## config.mk

```make
export PLATFORM = ihp-sg13g2
export DESIGN_NAME = multdiv_sequencer
export DESIGN_NICKNAME = d
export VERILOG_FILES = /design/src/rtl/multdiv_sequencer.sv
export SDC_FILE = /design/constraint.sdc
export NUM_CORES = 1
export LEC_CHECK = 0
export BUFFER_PORTS_ARGS = -buffer_cell sg13g2_buf_2
export CAP_MARGIN = 20
export CORE_UTILIZATION = 35
export CTS_CLUSTER_SIZE = 7
export DETAILED_ROUTE_END_ITERATION = 10
export GPL_ROUTABILITY_DRIVEN = 0
export MAX_ROUTING_LAYER = Metal4
export PLACE_DENSITY = 0.64
export SYNTH_ARGS = -nofsm -noshare
export SYNTH_HDL_FRONTEND = slang
export SYNTH_SLANG_ARGS = --single-unit
```

## constraint.sdc

```tcl
create_clock -name clock -period 1.4 [get_ports clock]
set_clock_uncertainty 0.05 [all_clocks]
set_input_delay 0.07 -clock clock [delete_from_list [all_inputs] [get_ports clock]]
set_output_delay 0.07 -clock clock [all_outputs]
set_load 0.02 [all_outputs]
```

## src/rtl/multdiv_sequencer.sv

```systemverilog
// Sequences one multiply/divide through an external multdiv unit: latches the
// request, pulses the start strobe, waits for done or timeout, then holds the writeback.
module multdiv_sequencer #(
  parameter int unsigned TIMEOUT = 40
) (
  input  logic        clock,
  input  logic        reset_n,
  input  logic        issue_valid,
  input  logic        issue_is_div,
  input  logic [31:0] issue_opA,
  input  logic [31:0] issue_opB,
  input  logic [4:0]  issue_rd,
  output logic        stall,
  output logic        ctrl_MULT,
  output logic        ctrl_DIV,
  output logic [31:0] md_opA,
  output logic [31:0] md_opB,
  input  logic [31:0] md_result,
  input  logic        md_exception,
  input  logic        md_resultRDY,
  output logic        wb_valid,
  output logic [4:0]  wb_rd,
  output logic [31:0] wb_data,
  output logic        wb_exception,
  input  logic        wb_ready
);

  typedef enum logic [1:0] {
    IDLE  = 2'd0,
    START = 2'd1,
    RUN   = 2'd2,
    DONE  = 2'd3
  } state_t;

  localparam logic [5:0] TIMEOUT_CNT = 6'(TIMEOUT);

  state_t      state, state_next;
  logic [5:0]  cycle_cnt;
  logic        is_div;
  logic [31:0] op_a, op_b;
  logic [4:0]  rd;
  logic        done_seen, timed_out;

  // A done flag on the first RUN cycle may be left over from a previous op.
  assign done_seen = (cycle_cnt != '0) && md_resultRDY;
  assign timed_out = (cycle_cnt == TIMEOUT_CNT);

  always_ff @(posedge clock or negedge reset_n) begin
    if (!reset_n) state <= IDLE;
    else          state <= state_next;
  end

  always_comb begin
    state_next = state;
    ctrl_MULT  = 1'b0;
    ctrl_DIV   = 1'b0;
    case (state)
      IDLE:  if (issue_valid) state_next = START;
      START: begin
        ctrl_DIV   = is_div;
        ctrl_MULT  = !is_div;
        state_next = RUN;
      end
      RUN:   if (done_seen || timed_out) state_next = DONE;
      DONE:  if (wb_ready) state_next = IDLE;
      default: state_next = IDLE;
    endcase
  end

  // Gating with reset_n keeps stall low while reset is held, even if a request is present.
  assign stall    = (state != IDLE) || (issue_valid && reset_n);
  assign wb_valid = (state == DONE);
  assign wb_rd    = rd;
  assign md_opA   = op_a;
  assign md_opB   = op_b;

  always_ff @(posedge clock or negedge reset_n) begin
    if (!reset_n) begin
      cycle_cnt    <= '0;
      is_div       <= 1'b0;
      op_a         <= '0;
      op_b         <= '0;
      rd           <= '0;
      wb_data      <= '0;
      wb_exception <= 1'b0;
    end else begin
      case (state)
        IDLE: if (issue_valid) begin
          op_a   <= issue_opA;
          op_b   <= issue_opB;
          rd     <= issue_rd;
          is_div <= issue_is_div;
        end
        START: cycle_cnt <= '0;
        RUN: begin
          if (done_seen) begin
            wb_data      <= (is_div && md_exception) ? '0 : md_result;
            wb_exception <= md_exception;
          end else if (timed_out) begin
            wb_data      <= '0;
            wb_exception <= 1'b1;
          end else begin
            cycle_cnt <= cycle_cnt + 6'd1;
          end
        end
        default: ;
      endcase
    end
  end

endmodule

```

### Word level (Yosys, flattened, before mapping)

Index checks and enable logic that the tools add are counted.

| storage, ports and cells | value |
|---|---|
| flip-flop bits (word level) | 111 |
| output and inout port bits | 106 |
| logic and storage cells | 47 |

| cells by class | value |
|---|---|
| mux-type cells | 14 |
| equal/unequal tests | 9 |
| reductions and logical operators | 15 |
| add/sub/neg operators | 1 |

Operator list:

| cell | number |
|---|---|
| 32-bit 2-to-1 mux | 3 |
| 6-bit 2-to-1 mux | 2 |
| 6-bit one-hot mux with 2 select lines | 1 |
| 2-bit != test (second input constant) | 4 |
| 2-bit one-hot mux with 4 select lines | 1 |
| 6-bit by 1-bit adder with 6-bit output (second input constant) | 1 |
| 6-bit equality test (second input constant) | 1 |
| 2-bit 2-to-1 mux | 3 |
| 3-bit AND reduction | 2 |
| 2-bit nonzero test | 3 |
| 6-bit nonzero test | 1 |
| 2-bit equality test (second input constant) | 2 |
| 1-bit 2-to-1 mux | 4 |
| 2-bit AND reduction | 2 |
| 1-bit logical AND | 3 |
| 2-bit by 1-bit equality test with 1-bit output (second input constant) | 1 |
| 2-bit zero test | 1 |
| 1-bit logical OR | 2 |
| 2-bit by 1-bit != test with 1-bit output (second input constant) | 1 |
| 1-bit zero test | 1 |

### Logic depth before layout (Yosys ltp)

Gate-level depths: netlist of run 1.

| logic depth | value |
|---|---|
| word-level depth | 5 |
| gate-level depth with buffers | 7 |
| mapped depth without buffers | 5 |

### Worst setup path before layout of run 1

No wires, ideal clock.

| timing path | value |
|---|---|
| kind | register -> register |
| start | register cycle_cnt[4] |
| end | register cycle_cnt[3] |
| path slack | 0.109 ns |
| buffers on the path | 1 |
| period minus slack after synthesis | 1.291 ns |
| stages on the path, launching flop included | 7 |
| data arrival time | 1.122 ns |
| library setup time | 0.119 ns |
| required time | 1.231 ns |
| cell sequence | dfrbpq_1 > nor4_2 > mux2_1 > o21ai_1 > buf_4 > mux2_1 > a21o_1 |

| on the way | value |
|---|---|
| word-level cells in the longest chain between the ends | 4 |
| elaborated cells between the ends (all ways) | 6 |

RTL lines:

| what | line | text |
|---|---|---|
| start: declaration | 38 | `logic [5:0] cycle_cnt;` |
| start signal: assignment | 103 | `cycle_cnt <= cycle_cnt + 6'd1;` |
| 6-bit nonzero test | 45 | `assign done_seen = (cycle_cnt != '0) && md_resultRDY;` |
| 1-bit logical AND | 45 |  |
| 2-bit != test (no source line) | n/a |  |
| 3-bit AND reduction (no source line) * | n/a |  |

Mark *: on every way between the ends. The rest lies on a longest branch, timed or not.
A chain may end at the register's enable or synchronous reset.

### Worst setup path after layout of run 1

| timing path | value |
|---|---|
| start | register cycle_cnt[0] |
| end | register cycle_cnt[4] |

| on the way | value |
|---|---|
| word-level cells in the longest chain between the ends | 4 |
| elaborated cells between the ends (all ways) | 10 |

RTL lines:

| what | line |
|---|---|
| 6-bit by 1-bit adder with 6-bit output / 6-bit nonzero test (equally long branches) | 103, 45 |
| 6-bit 2-to-1 mux / 1-bit logical AND (equally long branches) | 99, 45 |
| 6-bit 2-to-1 mux / 2-bit != test (equally long branches) | n/a |
| 6-bit one-hot mux with 2 select lines / 3-bit AND reduction (equally long branches) | n/a |

Parallel ways exist; a longest one is shown, timed or not. The select of a mux whose other input is x is not followed.

==> results.cfg, run 1 <==
[status]
outcome = complete, but fails checks
failed_checks = fanout limit

[clock_tree]
htree_levels = 4
cts_tree = done
clock_latency_ns = 0.30
clockBufferDepth = 2
cts.sinks = 111
cts_buffers = 17
root_buffer = buf_8
clk_pin_slew_worst_paths_ns = 0.03

[critical_path]
cp.arrival_ns = 1.49
worstReg2RegEnd = cycle_cnt[4]
crit_type = reg2reg
crit_chain = nor4_2 -> mux2_1 -> o21ai_1 -> buf_1 -> and2_1 -> a21o_1
r2r_start = cycle_cnt[0]
slowest_stage = mux2_1
start_kind = flop
crit_cells = 6
crit_required_ns = 1.53
startpoint = cycle_cnt[0]
reg2reg_depth = 6
worst-path-buf-inv = 1
critPathCaptureType = flop
crit_family = simple AND/OR/NAND/NOR gates
max_stage_delay_ns = 0.20
path_max_fanout = 7
rrSetupSlack_ns = 0.04

[route]
ant_nets = 0
wl_um = 21300
drcViolationCount = 0
drtIter0Drc = 197
drt-metal2-wl_um = 11700
wl_per_cell_um = 29.0
via_per_inst = 5.34
routed-via-count = 3932
wl_metal4_um = 454
drt-pass1-iter-count = 4
wl_metal3_um = 9190

[synth]
netlist_instances = 352
synth_comb_area_leader = multiplexers
yosys.area_share.simple = 0.0587
ys_types = 21
ys_top_cells_by_count = dfrbpq_1, mux2_1, nand2_1, o21ai_1, inv_1
synth-compound-area-share = 0.0638
yosysTopAreaCellShare = 0.671
synth-main-ff-cell = dfrbpq_1
synth_nets = 460
yosysSeqAreaShare = 0.671
synth_xor_area_frac = 0
yosys_warnings = 1
yosysMostFrequentCell = dfrbpq_1
synth_area_leaders = dfrbpq_1, mux2_1, o21ai_1, nand2_1, inv_1
synth-seq-cells = 111
muxShareOfSynthArea = 0.164
syn_avg_cell_area_um2 = 23.0
synth_top_area_cell = dfrbpq_1
netlist_area_um2 = 8100

[timing]
drv_fanout = 1
post-route-period-util = 0.974
hold_viol_final = 0
fmax_mhz = 733
slew_viol_final = 0
worst_pin_slew_ns = 0.299
period_needed_ns = 1.36
relSlewSlack = 0.881
setup_ws_ns = 0.0366
setup_viol = 0
fin_tns_setup_ns = 0
hold_ws_ns = 0.229

[cells_and_area]
syn2layout_area_growth_pct = 60.2
seqCellArea_um2 = 5440
fillCellCount = 1075
utilization = 0.580
drive_above_1_share = 0.344
final_nets = 845
multi_input_area_um2 = 2330
antenna_cells = 0

[grt]
grt_max_degree = 17
antenna_found_initial = 0
track_usage = 0.110
grt_pass1_vias = 4303
grt_first_pass_wirelength_um = 31200
grt_overflow = 0

[floorplan]
core_um2 = 22400
rows = 39
die_w_um = 187
die-area_um2 = 35000
die_h_um = 187
n_tap_cell = 0
start_util = 0.362
ios = 214

[min_path]
min_path_cells = 3
hold_path.class = in2reg
hold_end = state[1]
hold_path.startpoint = wb_ready

[pwr]
leakagePower_nw = 722
ir_drop_v = 0.00923
powerDensity_nw_per_um2 = 1060

[placement]
port_buffers = 213
dp_hpwl_um = 15500
dpl_worst_slack_ns = 0.0380

[job]
cap_violations = 0
cells in the final DEF, fill, tap and decap left out, drive strengths merged, types with 2 or more instances in the layout:
master,n
o21ai,39
dfrbpq,111
dlygate4sd3,107
a21o,6
and2,3
inv,39
a22oi,3
nor3,2
nand2,39
nand2b,3
nor2,6
buf,293
mux2,73
nand3,2
a21oi,6
kinds of logic (layout without fill, tap and decap cells):
group | count (synthesis) | count (layout)
DFF | 111 | 111
AOI/OAI and AO/OA | 54 | 54
muxes | 73 | 73
buffers and inverters | 55 | 439
and+or+nand+nor | 59 | 59
final cells by class:
type                    count  area share
inverters                  38      0.0159
clock inverters             1    0.000419
clock buffers              17      0.0577
repair buffers            383       0.328
multi-input cells         186       0.179
flip-flops and latches    111       0.419
power breakdown:
group,internal (mW),switching [mW]
Sequential,6.37,0.524
Clock,1.71,0.856
Combinational,2.05,2.19
Total,10.1,3.57
flip-flops by register name, indices dropped and copies added, names as in the netlist:
name / cells
md_opA: 32
md_opB: 32
wb_data: 32
cycle_cnt: 6
wb_rd: 5
state: 2
is_div: 1
wb_exception: 1
routing by layer:
layer,part of all wire,vias to the layer above,global-route usage
Metal5,0,-,-
Metal4,0.021,0,0.00103
Metal3,0.43,62,0.119
Metal2,0.55,1835,0.208
Metal1,-,2035,-
through the flow:
step                power (mW)  std cells  area (µm²)
CTS                       13.6        726       12900
floorplan                 9.00        352        8100
detailed placement        10.9        601       10400
global route              14.3        736       13000
global placement          10.8        601       10400
finish                    13.7        736       13000
worst max-delay path by stage:
stage,slack [ns],end
floorplan,0.11,cycle_cnt[3]
global placement,0.1,cycle_cnt[1]
detailed placement,0.04,wb_data[8]
CTS,0.03,wb_data[8]
global route,-0.004,cycle_cnt[1]
finish,0.04,cycle_cnt[4]
worst reg2reg max path, stage by stage, from the launching register on:
cell and delay, ns:
dfrbpq_1 0.19, nor4_2 0.19, mux2_1 0.20, o21ai_1 0.19
buf_1 0.20, and2_1 0.13, a21o_1 0.10
timing repair:
| item | 4_1_cts | 5_1_grt |
|---|---|---|
| endpoints found under the hold margin | 106 | 0 |
| setup endpoints to repair | 0 | 15 |
| hold buffers | 107 | 0 |
| resized for setup | 0 | 8 |
| setup buffers | 0 | 10 |
(Power assumes the default switching activity.)
==> run 2: changes to the inputs <==
Clock period 1.4 ns to 1.3 ns, I/O delays scaled along.
==> results.cfg, run 2 (synthesis gave the netlist of run 1 again) <==
[grt]
grt_pass1_vias = 4242
grt_overflow = 0
antenna_found_initial = 0
grt_first_pass_wirelength_um = 31900
grt_max_degree = 17
track_usage = 0.113

[route]
wl_um = 22100
wl_per_cell_um = 30.1
via_per_inst = 5.36
ant_nets = 0
drt-pass1-iter-count = 4
routed-via-count = 3942
drtIter0Drc = 152
drcViolationCount = 0

[status]
outcome = complete, but fails checks
failed_checks = fanout limit, setup timing

[min_path]
hold_path.class = in2async

[cells_and_area]
utilization = 0.585
final_cell_mix = buf_2, dfrbpq_1, dlygate4sd3_1
drive_above_1_share = 0.369
final_nets = 844
final_common_cell = buf_2
antenna_cells = 0
syn2layout_area_growth_pct = 61.5

[floorplan]
n_tap_cell = 0
core_um2 = 22400
ios = 214
die_h_um = 187
rows = 39
start_util = 0.362
die-area_um2 = 35000
die_w_um = 187

[timing]
relSlewSlack = 0.912
rsz0062_at_grt = true
slew_viol_final = 0
worst_pin_slew_ns = 0.221
setup_viol = 2
fmax_mhz = 760
period_needed_ns = 1.32
hold_viol_final = 0
setup_ws_ns = -0.0162
post-route-period-util = 1.01
drv_fanout = 1

[clock_tree]
clockBufferDepth = 2
cts_tree = done
cts.sinks = 111
htree_levels = 4
clk_pin_slew_worst_paths_ns = 0.03
clock_latency_ns = 0.29
cts_buffers = 17
root_buffer = buf_8

[pwr]
pwr-share-seq = 0.499
powerDensity_nw_per_um2 = 1140
ir_drop_v = 0.0121
switching_share = 0.261
net-switching-power_mw = 3.89
leakagePower_nw = 712
p_comb_frac = 0.313
p_int_mw = 11.0
power.total_mw = 14.9
power_frac_clock = 0.187

[placement]
dpl_worst_slack_ns = -0.0808
dp_hpwl_um = 15600
port_buffers = 213

[critical_path]
crit_required_ns = 1.43
slowest_stage = mux2_1
r2r_start = cycle_cnt[0]
max_stage_delay_ns = 0.21
critPathCaptureType = flop
start_kind = flop
path_max_fanout = 3
startpoint = cycle_cnt[0]
cp.arrival_ns = 1.44
crit_chain = nor4_2 -> mux2_1 -> o21ai_1 -> buf_1 -> mux2_2 -> a21o_1
crit_type = reg2reg

[job]
cap_violations = 0
==> run 2: changes by cell type in the layout (fill, tap and decap cells not counted), sizes merged <==
cell / previous run / this run
dlygate4sd3: 107 / 106
==> run 2: worst max-delay path: cells and delay by family (launching register included) <==
kind / cells / cell delay (ns)
buf+inv: 1 / 0.12
mux: 2 / 0.39
flops: 1 / 0.19
simple gates: 1 / 0.19
compound gates: 2 / 0.27
==> run 2: area by class of cell <==
cell class	count	area, µm²
Sequential cell	111	5440
Timing Repair Buffer	382	4350
Fill cell	1098	9270
Clock buffer	17	749
Clock inverter	1	5.44
Inverter	38	207
Multi-Input combinational cell	186	2340
==> run 2: timing repair <==
action,in CTS,in global routing
hold endpoints to repair,105,0
setup buffers,2,3
pin swaps,1,6
endpoints found under the setup margin,20,67
hold buffers,106,0
gates resized for setup,3,26
==> run 2: worst paths after layout <==
kind / to / slack (ns) / cells past startpoint
setup / recovery: cycle_cnt[2] / -0.02 / 6
hold / removal: md_opB[6] / 0.1 / 2
setup reg to reg: cycle_cnt[2] / -0.02 / 6
hold reg to reg: wb_data[24] / 0.23 / 2
max in group asynchronous: md_opB[23] / 0.80 / 4
min in group clock: state[1] / 0.23 / 3
==> run 2: per-layer routing <==
| layer | track usage | wire [µm] |
|---|---|---|
| Metal2 | 0.215 | 12400 |
| Metal5 | - | 0 |
| Metal3 | 0.120 | 9270 |
| Metal4 | 0.00218 | 490 |
==> run 2: power by group through the flow <==
stage / Clock (mW) / Combinational (mW) / Sequential, mW
floorplan: 0 / 1.47 / 8.22
global placement: 0 / 4.19 / 7.40
detailed placement: 0 / 4.25 / 7.44
CTS: 2.84 / 4.49 / 7.42
global route: 2.96 / 5.01 / 7.56
finish: 2.79 / 4.67 / 7.44
==> run 2: stage by stage <==
stage / cells / cell area (µm²) / hold WS (ns) / TNS [ns]
detailed placement: 606 / 10400 / 0.162 / -0.469
CTS: 732 / 12900 / 0.107 / 0
floorplan: 352 / 8100 / 0.0899 / 0
finish: 735 / 13100 / 0.0958 / -0.0169
global route: 735 / 13100 / 0.112 / -0.546
global placement: 606 / 10400 / 0.162 / 0
==> run 3: changes to the inputs <==
--- a/config.mk
+++ b/config.mk
@@ -9,9 +9,10 @@
 export CAP_MARGIN = 20
 export CORE_UTILIZATION = 35
-export CTS_CLUSTER_SIZE = 7
+export CTS_CLUSTER_SIZE = 8
 export DETAILED_ROUTE_END_ITERATION = 10
 export GPL_ROUTABILITY_DRIVEN = 0
 export MAX_ROUTING_LAYER = Metal4
 export PLACE_DENSITY = 0.64
+export SKIP_LAST_GASP = 1
 export SYNTH_ARGS = -nofsm -noshare
 export SYNTH_HDL_FRONTEND = slang
==> constraint.sdc (replaced) <==
create_clock -name clock -period 1.3 [get_ports clock]
set_clock_uncertainty 0.05 [all_clocks]
set_input_delay 0.13 -clock clock [delete_from_list [all_inputs] [get_ports clock]]
set_output_delay 0.13 -clock clock [all_outputs]
set_load 0.02 [all_outputs]
==> results.cfg, run 3 (synthesis gave the netlist of run 1 again) <==
[status]
outcome = complete, but fails checks
failed_checks = fanout limit

[clock_tree]
htree_levels = 4
cts_buffers = 17
cts_tree = done
clock_latency_ns = 0.29
clk_pin_slew_worst_paths_ns = 0.03
cts.sinks = 111
root_buffer = buf_8
clockBufferDepth = 2

[cells_and_area]
antenna_cells = 0
final_common_cell = buf_2
final_cell_mix = buf_2, dfrbpq_1, dlygate4sd3_1
final_nets = 844
syn2layout_area_growth_pct = 60.6
drive_above_1_share = 0.358
layout.cells.non_filler = 735

[pwr]
powerDensity_nw_per_um2 = 1140
power.total_mw = 14.8
leakagePower_nw = 726
ir_drop_v = 0.00976

[grt]
grt_first_pass_wirelength_um = 31500
antenna_found_initial = 0
grt_overflow = 0
track_usage = 0.111
grt_pass1_vias = 4217
grt_max_degree = 17

[route]
drt-pass1-iter-count = 4
via_per_inst = 5.37
drcViolationCount = 0
wl_metal3_um = 9220
routed-via-count = 3944
wl_metal4_um = 305
wl_um = 21700
drtIter0Drc = 183
wl_per_cell_um = 29.5
ant_nets = 0
drt-metal2-wl_um = 12100

[timing]
setup_viol = 0
period_needed_ns = 1.29
relSlewSlack = 0.910
fmax_mhz = 773
setup_ws_ns = 0.00636
drv_fanout = 1
rsz0062_at_grt = true
hold_viol_final = 0
post-route-period-util = 0.995
worst_pin_slew_ns = 0.225
slew_viol_final = 0

[critical_path]
critPathCaptureType = flop
crit_type = reg2reg
max_stage_delay_ns = 0.21
rrSetupSlack_ns = 0.006
worst-path-buf-inv = 1
crit_chain = nor4_2 -> mux2_1 -> o21ai_1 -> buf_2 -> mux2_2 -> a21o_1
crit_family = multiplexers
crit_required_ns = 1.42
path_max_fanout = 3
start_kind = flop
startpoint = cycle_cnt[0]
r2r_start = cycle_cnt[0]
cp.arrival_ns = 1.42
slowest_stage = mux2_1

[floorplan]
die_h_um = 187
n_tap_cell = 0
die_w_um = 187
rows = 39
core_um2 = 22400
ios = 214
start_util = 0.362
die-area_um2 = 35000

[placement]
dp_hpwl_um = 15200
port_buffers = 213
dp.cells = 608
dpl_worst_slack_ns = -0.0295

[min_path]
hold_path.class = in2reg
hold_path.startpoint = md_resultRDY

[job]
cap_violations = 0
run 3: changes by cell type in the layout (fill, tap and decap cells not counted), sizes merged:
cell	delta
buf	+2
dlygate4sd3	-2
run 3: cell type report:
cell class              instances  area, µm²
inverters                      38        207
clock inverters                 1       5.44
fillers                      1053       9350
flip-flops and latches        111       5440
repair buffers                382       4280
multi-input cells             186       2330
clock buffers                  17        749
run 3: repair_timing:
item	CTS	global route
setup buffers	2	3
endpoints found under the hold margin	105	0
gates resized for setup	2	17
setup endpoints to repair	3	44
hold buffers	104	0
pin swaps	1	6
run 3: where the power goes:
part           switching, mW  internal [mW]  total [mW]
clock                  0.941           1.84        2.78
combinational           2.37           2.26        4.63
sequential             0.561           6.87        7.43
run 3: per-layer routing:
metal   track usage  vias up  share of wire
Metal2        0.213     1851           0.56
Metal4            0        0          0.014
Metal3        0.117       60           0.43
Metal5            -        -              0
Metal1            -     2033              -
run 3: worst paths after layout:
check,depth (start not counted),endpoint
min reg2reg,2,wb_data[15]
max,6,cycle_cnt[2]
min,4,wb_exception
min in group asynchronous,2,md_opB[24]
max in group asynchronous,3,md_opA[3]
max reg2reg,6,cycle_cnt[2]
run 3: worst register-to-register path, stage delays in order (launching register included):
cell      delay [ns]
dfrbpq_2        0.19
nor4_2          0.19
mux2_1          0.21
o21ai_1         0.14
buf_2           0.12
mux2_2          0.17
a21o_1          0.11
run 3: through the flow:
| step | TNS (ns) | util | cell area, µm² | hold WS, ns |
|---|---|---|---|---|
| after detailed placement | -0.0485 | 0.467 | 10400 | 0.224 |
| final | 0 | 0.582 | 13000 | 0.0736 |
| after global placement | 0 | 0.467 | 10400 | 0.221 |
| after global routing | -0.160 | 0.582 | 13000 | 0.0787 |
| after CTS | 0 | 0.577 | 12900 | 0.0608 |
| after floorplan | 0 | - | 8100 | 0.155 |
